[config.mk]
export PLATFORM = asap7
export DESIGN_NAME = calc_result_collector
export DESIGN_NICKNAME = d
export VERILOG_FILES = /design/src/rtl/calc_result_collector_pkg.sv /design/src/rtl/res_tokenshr.sv /design/src/rtl/calc_result_collector.sv
export SDC_FILE = /design/constraint.sdc
export NUM_CORES = 2
export LEC_CHECK = 0
export BUFFER_PORTS_ARGS = -buffer_cell BUFx4_ASAP7_75t_R
export CAP_MARGIN = 20
export CORE_ASPECT_RATIO = 1.1
export CORE_MARGIN = 3
export CORE_UTILIZATION = 55
export CORNER = BC
export CTS_CLUSTER_DIAMETER = 40
export DETAILED_ROUTE_END_ITERATION = 10
export PLACE_DENSITY = 0.78
export SYNTH_ARGS = -nofsm -noshare
export SYNTH_HDL_FRONTEND = slang
export SYNTH_SLANG_ARGS = --single-unit
[constraint.sdc]
# times in ps, capacitances in fF
create_clock -name clk -period 270 [get_ports clk]
set_input_delay 13.5 -clock clk [delete_from_list [all_inputs] [get_ports clk]]
set_output_delay 13.5 -clock clk [all_outputs]
set_load 5 [all_outputs]
[src/rtl/calc_result_collector_pkg.sv]
// Shared constants and token type for the calcengine result path.
// Latency: n/a (types and constants only).
// Backpressure: n/a.
package calc_result_collector_pkg;

    localparam int N     = 40;               // lanes (perceptrons)
    localparam int Ba    = 24;               // result width per lane
    localparam int DEPTH = 4;                // rows in the row buffer, power of 2
    localparam int LW    = $clog2(N);        // lane index width
    localparam int SW    = $clog2(DEPTH);    // row slot index width
    localparam int CW    = $clog2(DEPTH + 1); // row counter width (0..DEPTH)

    // Capture token: travels down the skew chain with its row's slot.
    typedef struct packed {
        logic          vld;
        logic [SW-1:0] slot;
    } token_t;

    // Slot pointer advance; wraps for free because DEPTH is a power of 2.
    function automatic logic [SW-1:0] ptr_inc(input logic [SW-1:0] p);
        return p + 1'b1;
    endfunction

endpackage

[src/rtl/res_tokenshr.sv]
// Token skew chain: stage i holds the token that captures lane i at this edge.
// Latency: stage 0 is the injected token itself, stage i lags it by i cycles.
// Backpressure: none; shifts every cycle, mirroring the engine's mode skew.
// Ports: clk, rst (async active-low), tok_in (token injected this cycle),
//        stage[0..N-1] (token seen by each lane at the coming edge).
module res_tokenshr
    import calc_result_collector_pkg::*;
(
    input  logic   clk,
    input  logic   rst,
    input  token_t tok_in,
    output token_t stage [N]
);

    token_t pipe_q [1:N-1];
    token_t pipe_d [1:N-1];

    always_comb begin
        pipe_d[1] = tok_in;
        for (int i = 2; i < N; i++) begin
            pipe_d[i] = pipe_q[i-1];
        end
    end

    always_ff @(posedge clk or negedge rst) begin
        if (!rst) begin
            for (int i = 1; i < N; i++) begin
                pipe_q[i] <= '0;
            end
        end else begin
            for (int i = 1; i < N; i++) begin
                pipe_q[i] <= pipe_d[i];
            end
        end
    end

    // Lane 0 is written on the very edge the start is seen, so stage 0 is
    // the unregistered injection point.
    always_comb begin
        stage[0] = tok_in;
        for (int i = 1; i < N; i++) begin
            stage[i] = pipe_q[i];
        end
    end

endmodule

[src/rtl/calc_result_collector.sv]
// Reassembles skewed per-lane engine results into rows and streams them one lane per beat.
// Latency: first beat of a row is valid N cycles after its start.
// Backpressure: res_ready low holds all res_* stable; starts beyond DEPTH pending rows are dropped and flagged.
// Ports: clk, rst (async active-low); out_bus/start/mode from the engine; clr_ovf;
//        res_data/res_lane/res_mode/res_last/res_valid with res_ready; busy, overflow status.
module calc_result_collector
    import calc_result_collector_pkg::*;
(
    input  logic            clk,
    input  logic            rst,
    input  logic [N*Ba-1:0] out_bus,
    input  logic            start,
    input  logic            mode,
    input  logic            clr_ovf,
    output logic [Ba-1:0]   res_data,
    output logic [LW-1:0]   res_lane,
    output logic            res_mode,
    output logic            res_last,
    output logic            res_valid,
    input  logic            res_ready,
    output logic            busy,
    output logic            overflow
);

    logic [SW-1:0] wr_ptr_q, wr_ptr_d;
    logic [SW-1:0] rd_ptr_q, rd_ptr_d;
    logic [CW-1:0] alloc_cnt_q, alloc_cnt_d;
    logic [CW-1:0] ready_rows_q, ready_rows_d;
    logic [LW-1:0] lane_cnt_q, lane_cnt_d;
    logic          ovf_q, ovf_d;

    // Row storage and tags are not reset: nothing reads them until a row
    // has been fully captured since the last reset.
    logic [Ba-1:0] row_buf_q [DEPTH][N];
    logic          tag_q     [DEPTH];

    token_t tok_in;
    token_t stage [N];

    logic vld_c, beat, last_beat, accept, reject, complete, tok_any;

    res_tokenshr u_tokenshr (
        .clk    (clk),
        .rst    (rst),
        .tok_in (tok_in),
        .stage  (stage)
    );

    always_comb begin
        vld_c     = (ready_rows_q != '0);
        beat      = vld_c & res_ready;
        last_beat = beat & (lane_cnt_q == LW'(N-1));
        // A slot freed by this edge's last beat may be reused immediately:
        // the new row's lane 0 lands where the old row's lane 0 was already read.
        accept    = start & ((alloc_cnt_q < CW'(DEPTH)) | last_beat);
        reject    = start & ~accept;
        complete  = stage[N-1].vld;

        tok_in.vld  = accept;
        tok_in.slot = wr_ptr_q;

        wr_ptr_d   = accept ? ptr_inc(wr_ptr_q) : wr_ptr_q;
        rd_ptr_d   = rd_ptr_q;
        lane_cnt_d = lane_cnt_q;
        if (last_beat) begin
            lane_cnt_d = '0;
            rd_ptr_d   = ptr_inc(rd_ptr_q);
        end else if (beat) begin
            lane_cnt_d = lane_cnt_q + 1'b1;
        end

        // Increment and decrement in the same cycle net to no change.
        alloc_cnt_d  = alloc_cnt_q + CW'(accept) - CW'(last_beat);
        ready_rows_d = ready_rows_q + CW'(complete) - CW'(last_beat);

        // A drop in the same cycle as a clear must stay visible.
        if (reject) begin
            ovf_d = 1'b1;
        end else if (clr_ovf) begin
            ovf_d = 1'b0;
        end else begin
            ovf_d = ovf_q;
        end

        tok_any = 1'b0;
        for (int i = 1; i < N; i++) begin
            tok_any = tok_any | stage[i].vld;
        end
    end

    always_ff @(posedge clk or negedge rst) begin
        if (!rst) begin
            wr_ptr_q     <= '0;
            rd_ptr_q     <= '0;
            alloc_cnt_q  <= '0;
            ready_rows_q <= '0;
            lane_cnt_q   <= '0;
            ovf_q        <= 1'b0;
        end else begin
            wr_ptr_q     <= wr_ptr_d;
            rd_ptr_q     <= rd_ptr_d;
            alloc_cnt_q  <= alloc_cnt_d;
            ready_rows_q <= ready_rows_d;
            lane_cnt_q   <= lane_cnt_d;
            ovf_q        <= ovf_d;
        end
    end

    // Each live token writes only its own lane of its own slot, so
    // overlapping captures never touch the same entry.
    always_ff @(posedge clk) begin
        for (int i = 0; i < N; i++) begin
            if (stage[i].vld) begin
                row_buf_q[stage[i].slot][i] <= out_bus[i*Ba +: Ba];
            end
        end
        if (accept) begin
            tag_q[wr_ptr_q] <= mode;
        end
    end

    // Outputs are forced to zero when no row is pending so stale buffer
    // contents never show on the interface.
    always_comb begin
        res_valid = vld_c;
        res_data  = vld_c ? row_buf_q[rd_ptr_q][lane_cnt_q] : '0;
        res_lane  = lane_cnt_q;
        res_mode  = vld_c & tag_q[rd_ptr_q];
        res_last  = vld_c & (lane_cnt_q == LW'(N-1));
        busy      = tok_any | (alloc_cnt_q != '0);
        overflow  = ovf_q;
    end

endmodule

Word level (Yosys, flattened, before mapping)
Memories as Yosys holds them, arrays and structs flattened.
Index checks and enable logic that the tools add are counted.

word-level totals
  bits in writable memories = 3844
  register bits = 134
  memories kept = 2
  input bits = 966
  output and inout bits = 35
  logic and storage cells = 236

cells by class
  eq/ne operators = 1
  add/sub/neg operators = 7
  $lt $le $gt $ge = 2
  mux-type cells = 88
  bitwise operators = 48
  reduce and logical (&&, ||, !) cells = 4

memories
  memory     words  width  read ports  clocked after memory_dff  wr ports  line                         source
  row_buf_q  4      960    1           0                         40        calc_result_collector.sv:34  logic [Ba-1:0] row_buf_q [DEPTH][N];
  tag_q      4      1      1           0                         1         calc_result_collector.sv:35  logic tag_q [DEPTH];

operator list
  cell                 count
  $bmux 24 s6          1
  $mux 1               82
  $mux 24              3
  $or 1x1->1           40
  $mux 6               2
  $ge 7x7->1 const B   1
  $not 6->7            1
  $add 3x1->3          2
  $add 6x1->6 const B  1
  $and 1x1->1          6
  $eq 6x6->1 const B   1
  $reduce_bool 3->1    2
  $sub 3x1->3          2
  $add 2x1->2 const B  2
  $reduce_bool 2->1    2
  $lt 3x3->1 const B   1
  $not 1->1            1

Depth between registers and ports, before layout
  depth in word-level cells = 39
  depth in mapped cells = 12
  mapped depth without buffers = 9

Hierarchy
Synthesis repeated with hierarchy kept, for this count alone.

unflattened totals
  cell total of the unflattened synthesis = 20376
  area total of the unflattened synthesis = 2599.731 sq um

modules (own cells, without submodules)
  module                 seq. area each (sq um)  area an instance (sq um)  cells an instance  times used
  calc_result_collector  1127.355                2546.587                  20138              1
  res_tokenshr           44.352                  53.144                    238                1

Least setup slack after synthesis
No wires, ideal clock.

  kind = register to output
  from = reg lane_cnt_q[0] (netlist: res_lane[0])
  to = out res_data[11]
  path buffers = 3
  data arrival time = 264.5 ps
  data required time = 256.5 ps
  setup slack = -8.0 ps
  stages on the path, launching flop included = 10
  path through = DFFASRHQNx1 BUFx3 BUFx3 AND2x2 BUFx2 OA21x2 OR4x1 OA221x2 OR4x1 OA211x2

on the way
  longest elaborated chain between the ends = 5

RTL lines
  element                                      line                          source
  start: declaration                           calc_result_collector.sv:29   logic [LW-1:0] lane_cnt_q, lane_cnt_d;
  start signal: assignment                     calc_result_collector.sv:104  lane_cnt_q <= lane_cnt_d;
  $not 6->7 (not written as such)              calc_result_collector.sv:126  res_data = vld_c ? row_buf_q[rd_ptr_q][lane_cnt_q] : '0;
  $bmux 24 s6                                  calc_result_collector.sv:126
  $mux 24 (not written as such) (2 in series)  calc_result_collector.sv:126
  $mux 24                                      calc_result_collector.sv:126
  end: declaration                             calc_result_collector.sv:15   output logic [Ba-1:0] res_data,

No other way between the ends. The select of a mux whose other input is x is not followed.

Worst setup path after layout
  from = reg rd_ptr_q[0]
  to = out res_data[10]

on the way
  longest elaborated chain between the ends = 5

RTL lines
  element                                      line                          source
  start: declaration                           calc_result_collector.sv:26   logic [SW-1:0] rd_ptr_q, rd_ptr_d;
  start signal: assignment                     calc_result_collector.sv:101  rd_ptr_q <= rd_ptr_d;
  $mem_v2 4x960                                -
  $bmux 24 s6                                  calc_result_collector.sv:126
  $mux 24 (not written as such) (2 in series)  calc_result_collector.sv:126
  $mux 24                                      calc_result_collector.sv:126

No other way between the ends. The select of a mux whose other input is x is not followed.

==> metrics.txt <==
# TYPE chip_impl_metric gauge
chip_impl_metric{name="dpl_ws",unit="ps"} -117.7
chip_impl_metric{name="clkLatencyLatePin",unit="ps"} 115
chip_impl_info{name="synthDominantAreaCellType",value="DFFHQNx1_ASAP7_75t_R"} 1
chip_impl_metric{name="cts_made_buffers",unit=""} 198
chip_impl_info{name="dominantRegCellSynth",value="DFFHQNx1_ASAP7_75t_R"} 1
chip_impl_metric{name="required",unit="ps"} 257
chip_impl_info{name="violations",value="negative setup slack"} 1
chip_impl_metric{name="yosys.cell_types.count",unit=""} 44
chip_impl_metric{name="drt.antenna.violating_nets",unit=""} 0
chip_impl_metric{name="p_leak",unit="uW"} 2.287
chip_impl_metric{name="syn_avg_cell_area",unit="sq um"} 0.1282
chip_impl_metric{name="cap_violations",unit=""} 0
chip_impl_metric{name="netlist_instances",unit=""} 20260
chip_impl_info{name="ctsRootBufferMaster",value="BUFx16f_ASAP7_75t_R"} 1
chip_impl_metric{name="wire_length_the_detailed_router_placed_on_m2",unit="mm"} 26.39
chip_impl_metric{name="routed-via-count",unit=""} 258500
chip_impl_metric{name="mapped_cell_area",unit="sq um"} 2598
chip_impl_metric{name="numClockSinks",unit=""} 3978
chip_impl_info{name="outcome",value="complete, but fails checks"} 1
chip_impl_metric{name="post_route_skew",unit="ps"} 15.08
chip_impl_metric{name="placementRows",unit=""} 266
chip_impl_metric{name="report.final.hold_viol_count",unit=""} 0
chip_impl_info{name="hold_class",value="input pin to register"} 1
chip_impl_metric{name="netlist.area_leader.share",unit=""} 0.4315
chip_impl_metric{name="flow.area_growth_from_synthesis",unit="%"} 36.82
chip_impl_metric{name="detailed_place.area",unit="sq um"} 2748
chip_impl_metric{name="routed_length_on_m3",unit="mm"} 51.86
chip_impl_metric{name="finalWeightedCongestion",unit=""} 0.6792
chip_impl_metric{name="route.final.wire_length",unit="mm"} 109.5
chip_impl_info{name="tritoncts_clock_tree",value="done"} 1
chip_impl_metric{name="cts-root-to-sink-buffers",unit=""} 4
chip_impl_info{name="topRoutingLayerUsed",value="M7"} 1
chip_impl_info{name="yosys.cell_count.top_type",value="AO21x1_ASAP7_75t_R"} 1
chip_impl_metric{name="chipHeight",unit="um"} 78.08
chip_impl_metric{name="post-route-period-util",unit=""} 1.844
chip_impl_metric{name="final_nets",unit=""} 31450
chip_impl_metric{name="placement.io_buffers",unit=""} 1000
chip_impl_metric{name="drc",unit=""} 0
chip_impl_metric{name="num_antenna_cells",unit=""} 0
chip_impl_metric{name="worst_ep_arrival_time",unit="ps"} 484
chip_impl_metric{name="firstDrtPassIters",unit=""} 5
chip_impl_metric{name="yosys_warnings",unit=""} 1
chip_impl_metric{name="post-route-cell-area",unit="sq um"} 3554
chip_impl_metric{name="fillers",unit=""} 16810
chip_impl_metric{name="crit_path_time_final",unit="ps"} 497.8
chip_impl_metric{name="routed_via_density",unit=""} 8.220
chip_impl_metric{name="io-pin-count",unit=""} 1001
chip_impl_info{name="endpoint_kind",value="primary output"} 1
chip_impl_metric{name="synth.ff_latch_count",unit=""} 3978
chip_impl_metric{name="ys_async_sr_fraction",unit=""} 0.03369
chip_impl_metric{name="grt_first_pass_wirelength",unit="mm"} 129.7
chip_impl_metric{name="slew_headroom",unit=""} 0.4132
chip_impl_metric{name="fp.dieW",unit="um"} 71.53
chip_impl_metric{name="initial_core_utilization",unit=""} 0.5522
chip_impl_info{name="start_kind",value="register"} 1
chip_impl_metric{name="dp.final_hpwl",unit="mm"} 64.71
chip_impl_metric{name="drv_slew",unit=""} 0
chip_impl_metric{name="power_density",unit="nW/um^2"} 39190
chip_impl_metric{name="achievable_freq",unit="MHz"} 2009
chip_impl_metric{name="finish.utilization",unit=""} 0.7555
chip_impl_info{name="grt_setup_unrepaired",value="true"} 1
chip_impl_metric{name="track_usage",unit=""} 0.1933
chip_impl_metric{name="wire_per_inst",unit="um"} 3.481
chip_impl_metric{name="die_area",unit="sq um"} 5585
chip_impl_metric{name="core",unit="sq um"} 4704
chip_impl_metric{name="first_global_vias",unit=""} 193100
chip_impl_metric{name="grt_start_max_net_pins",unit=""} 57
chip_impl_metric{name="drt_first_iter_violations",unit=""} 7224
chip_impl_metric{name="clk_pin_slew_worst_paths",unit="ps"} 17
chip_impl_metric{name="largest_fanout_of_any_net_on_the_critical_path",unit=""} 12
chip_impl_metric{name="fin_hold_ws",unit="ps"} 5.551
chip_impl_info{name="synth_top_cells_by_area",value="DFFHQNx1_ASAP7_75t_R (43%), AO21x1_ASAP7_75t_R (15%), NOR2x1_ASAP7_75t_R (13%), OA211x2_ASAP7_75t_R (6.2%), NAND2x1_ASAP7_75t_R (4.8%)"} 1
chip_impl_metric{name="drive_gt1_frac",unit=""} 0.4681
chip_impl_metric{name="grt.overflow.total",unit=""} 0
chip_impl_metric{name="worst_ir_drop_vdd",unit="mV"} 15.37
chip_impl_metric{name="layout_setup_ws",unit="ps"} -227.8
chip_impl_metric{name="finalSetupViolCount",unit=""} 134
chip_impl_metric{name="max_slew.worst_pin.slew",unit="ps"} 187.8
chip_impl_info{name="worstSetupPathType",value="register to primary output"} 1
chip_impl_metric{name="routed-wl-m4",unit="mm"} 20.18
chip_impl_info{name="ys_top_cells_by_count",value="AO21x1_ASAP7_75t_R (4343), DFFHQNx1_ASAP7_75t_R (3844), NOR2x1_ASAP7_75t_R (3787)"} 1
chip_impl_metric{name="synth_seq_area_share",unit=""} 0.4510
chip_impl_metric{name="cts-htree-levels",unit=""} 4
==> path summary, 6_finish.rpt <==
kind / from / endpoint / slack, ps / cells past startpoint
min reg2reg: u_tokenshr.stage[72]$_DFF_PN0_ / u_tokenshr.stage[69]$_DFF_PN0_ / 30 / 1
max in group asynchronous: rst / u_tokenshr.stage[114]$_DFF_PN0_ / 186 / 7
max reg2reg: res_lane[0]$_DFFE_PN0P_ / alloc_cnt_q[2]$_DFF_PN0_ / -54 / 15
max: rd_ptr_q[0]$_DFFE_PN0P_ / res_data[10] / -228 / 12
min: out_bus[401] / row_buf_q[2][569]$_DFFE_PP_ / 6 / 8
min in group asynchronous: rst / u_tokenshr.stage[2]$_DFF_PN0_ / 13 / 7
==> cell families after synthesis <==
family / count (synthesis) / synth area share
buffers and inverters: 2999 / 0.07003
and+or+nand+nor: 6622 / 0.2242
adders and majority gates: 2 / 0.0001572
other: 1 / 0.00001684
xor gates and xnor gates: 15 / 0.0009261
DFF: 3978 / 0.4510
AOI/OAI and AO/OA: 6645 / 0.2536
==> power breakdown <==
group,internal [uW],leakage [uW],switching (uW),total [uW]
clock,11500,0.109,8620,20100
combinational,36200,1.55,34700,70800
sequential,40100,0.628,8280,48400
total,87700,2.29,51600,139000
==> placed cells by master (no fill, tap or decap), types with 282 or more instances in the layout <==
| cell | synthesis | routed |
|---|---|---|
| BUFx2_ASAP7_75t_R | 1384 | 9120 |
| AO21x1_ASAP7_75t_R | 4343 | 4336 |
| DFFHQNx1_ASAP7_75t_R | 3844 | 3844 |
| NOR2x1_ASAP7_75t_R | 3787 | 3771 |
| INVx1_ASAP7_75t_R | 1425 | 1422 |
| NAND2x1_ASAP7_75t_R | 1413 | 1397 |
| OA211x2_ASAP7_75t_R | 1380 | 1380 |
| BUFx4_ASAP7_75t_R | 0 | 979 |
| BUFx3_ASAP7_75t_R | 153 | 732 |
| BUFx6f_ASAP7_75t_R | 19 | 514 |
| AND2x2_ASAP7_75t_R | 465 | 453 |
| OR3x1_ASAP7_75t_R | 289 | 286 |
| OA21x2_ASAP7_75t_R | 282 | 282 |
==> layer usage <==
layer | track usage | up-vias
M6 | 0.0004932 | 21
M1 | - | 87910
M5 | 0.09664 | 231
M2 | 0.3635 | 132100
M3 | 0.3870 | 31970
M7 | 0 | -
M4 | 0.1029 | 6236
==> sequential cells by signal (all words and copies together) (netlist names) <==
name / flops
row_buf_q: 3840
u_tokenshr.stage: 117
res_lane: 6
tag_q: 4
alloc_cnt_q: 3
ready_rows_q: 3
rd_ptr_q: 2
wr_ptr_q: 2
overflow: 1
==> critical path, stage by stage (launching register included) <==
cell,delay (ps)
DFFASRHQNx1_ASAP7_75t_R,47
BUFx3_ASAP7_75t_R,19
BUFx12f_ASAP7_75t_R,15
BUFx6f_ASAP7_75t_R,21
BUFx3_ASAP7_75t_R,30
NAND2x1_ASAP7_75t_R,10
OA211x2_ASAP7_75t_R,28
AO21x1_ASAP7_75t_R,17
AO221x2_ASAP7_75t_R,30
OA211x2_ASAP7_75t_R,28
OR4x1_ASAP7_75t_R,34
OA211x2_ASAP7_75t_R,38
BUFx6f_ASAP7_75t_R,18
==> through the flow <==
| step | power, uW | TNS [ps] | cells |
|---|---|---|---|
| finish | 139300 | -9448 | 31440 |
| global route | 140500 | -9676 | 31440 |
| CTS | 129800 | -7688 | 26800 |
| detailed placement | 105700 | -5191 | 21880 |
| global placement | 105200 | -5051 | 21880 |
| floorplan | 93070 | -17.63 | 20400 |
==> timing repair <==
item,CTS,global route
setup buffers,66,24
endpoints found under the hold margin,3996,2423
gates cloned,25,5
resized for setup,371,95
pin swaps,92,59
endpoints found under the setup margin,136,134
hold buffers,4467,4622
==> layout make-up <==
class / count / area, sq um / area share
sequential: 3978 / 1172 / 0.3297
multi-input combinational: 13280 / 1248 / 0.3512
clock inverter: 64 / 8.369 / 0.002355
tie: 134 / 5.861 / 0.001649
timing repair buffer: 11450 / 931.1 / 0.2620
clock buffer: 299 / 102.5 / 0.02882
timing repair inverter: 2 / 0.2333 / 0.00006563
tap: 800 / 23.33 / 0.006563
inverter: 1428 / 62.99 / 0.01772
Note: power is estimated with default switching activity, not from simulation.
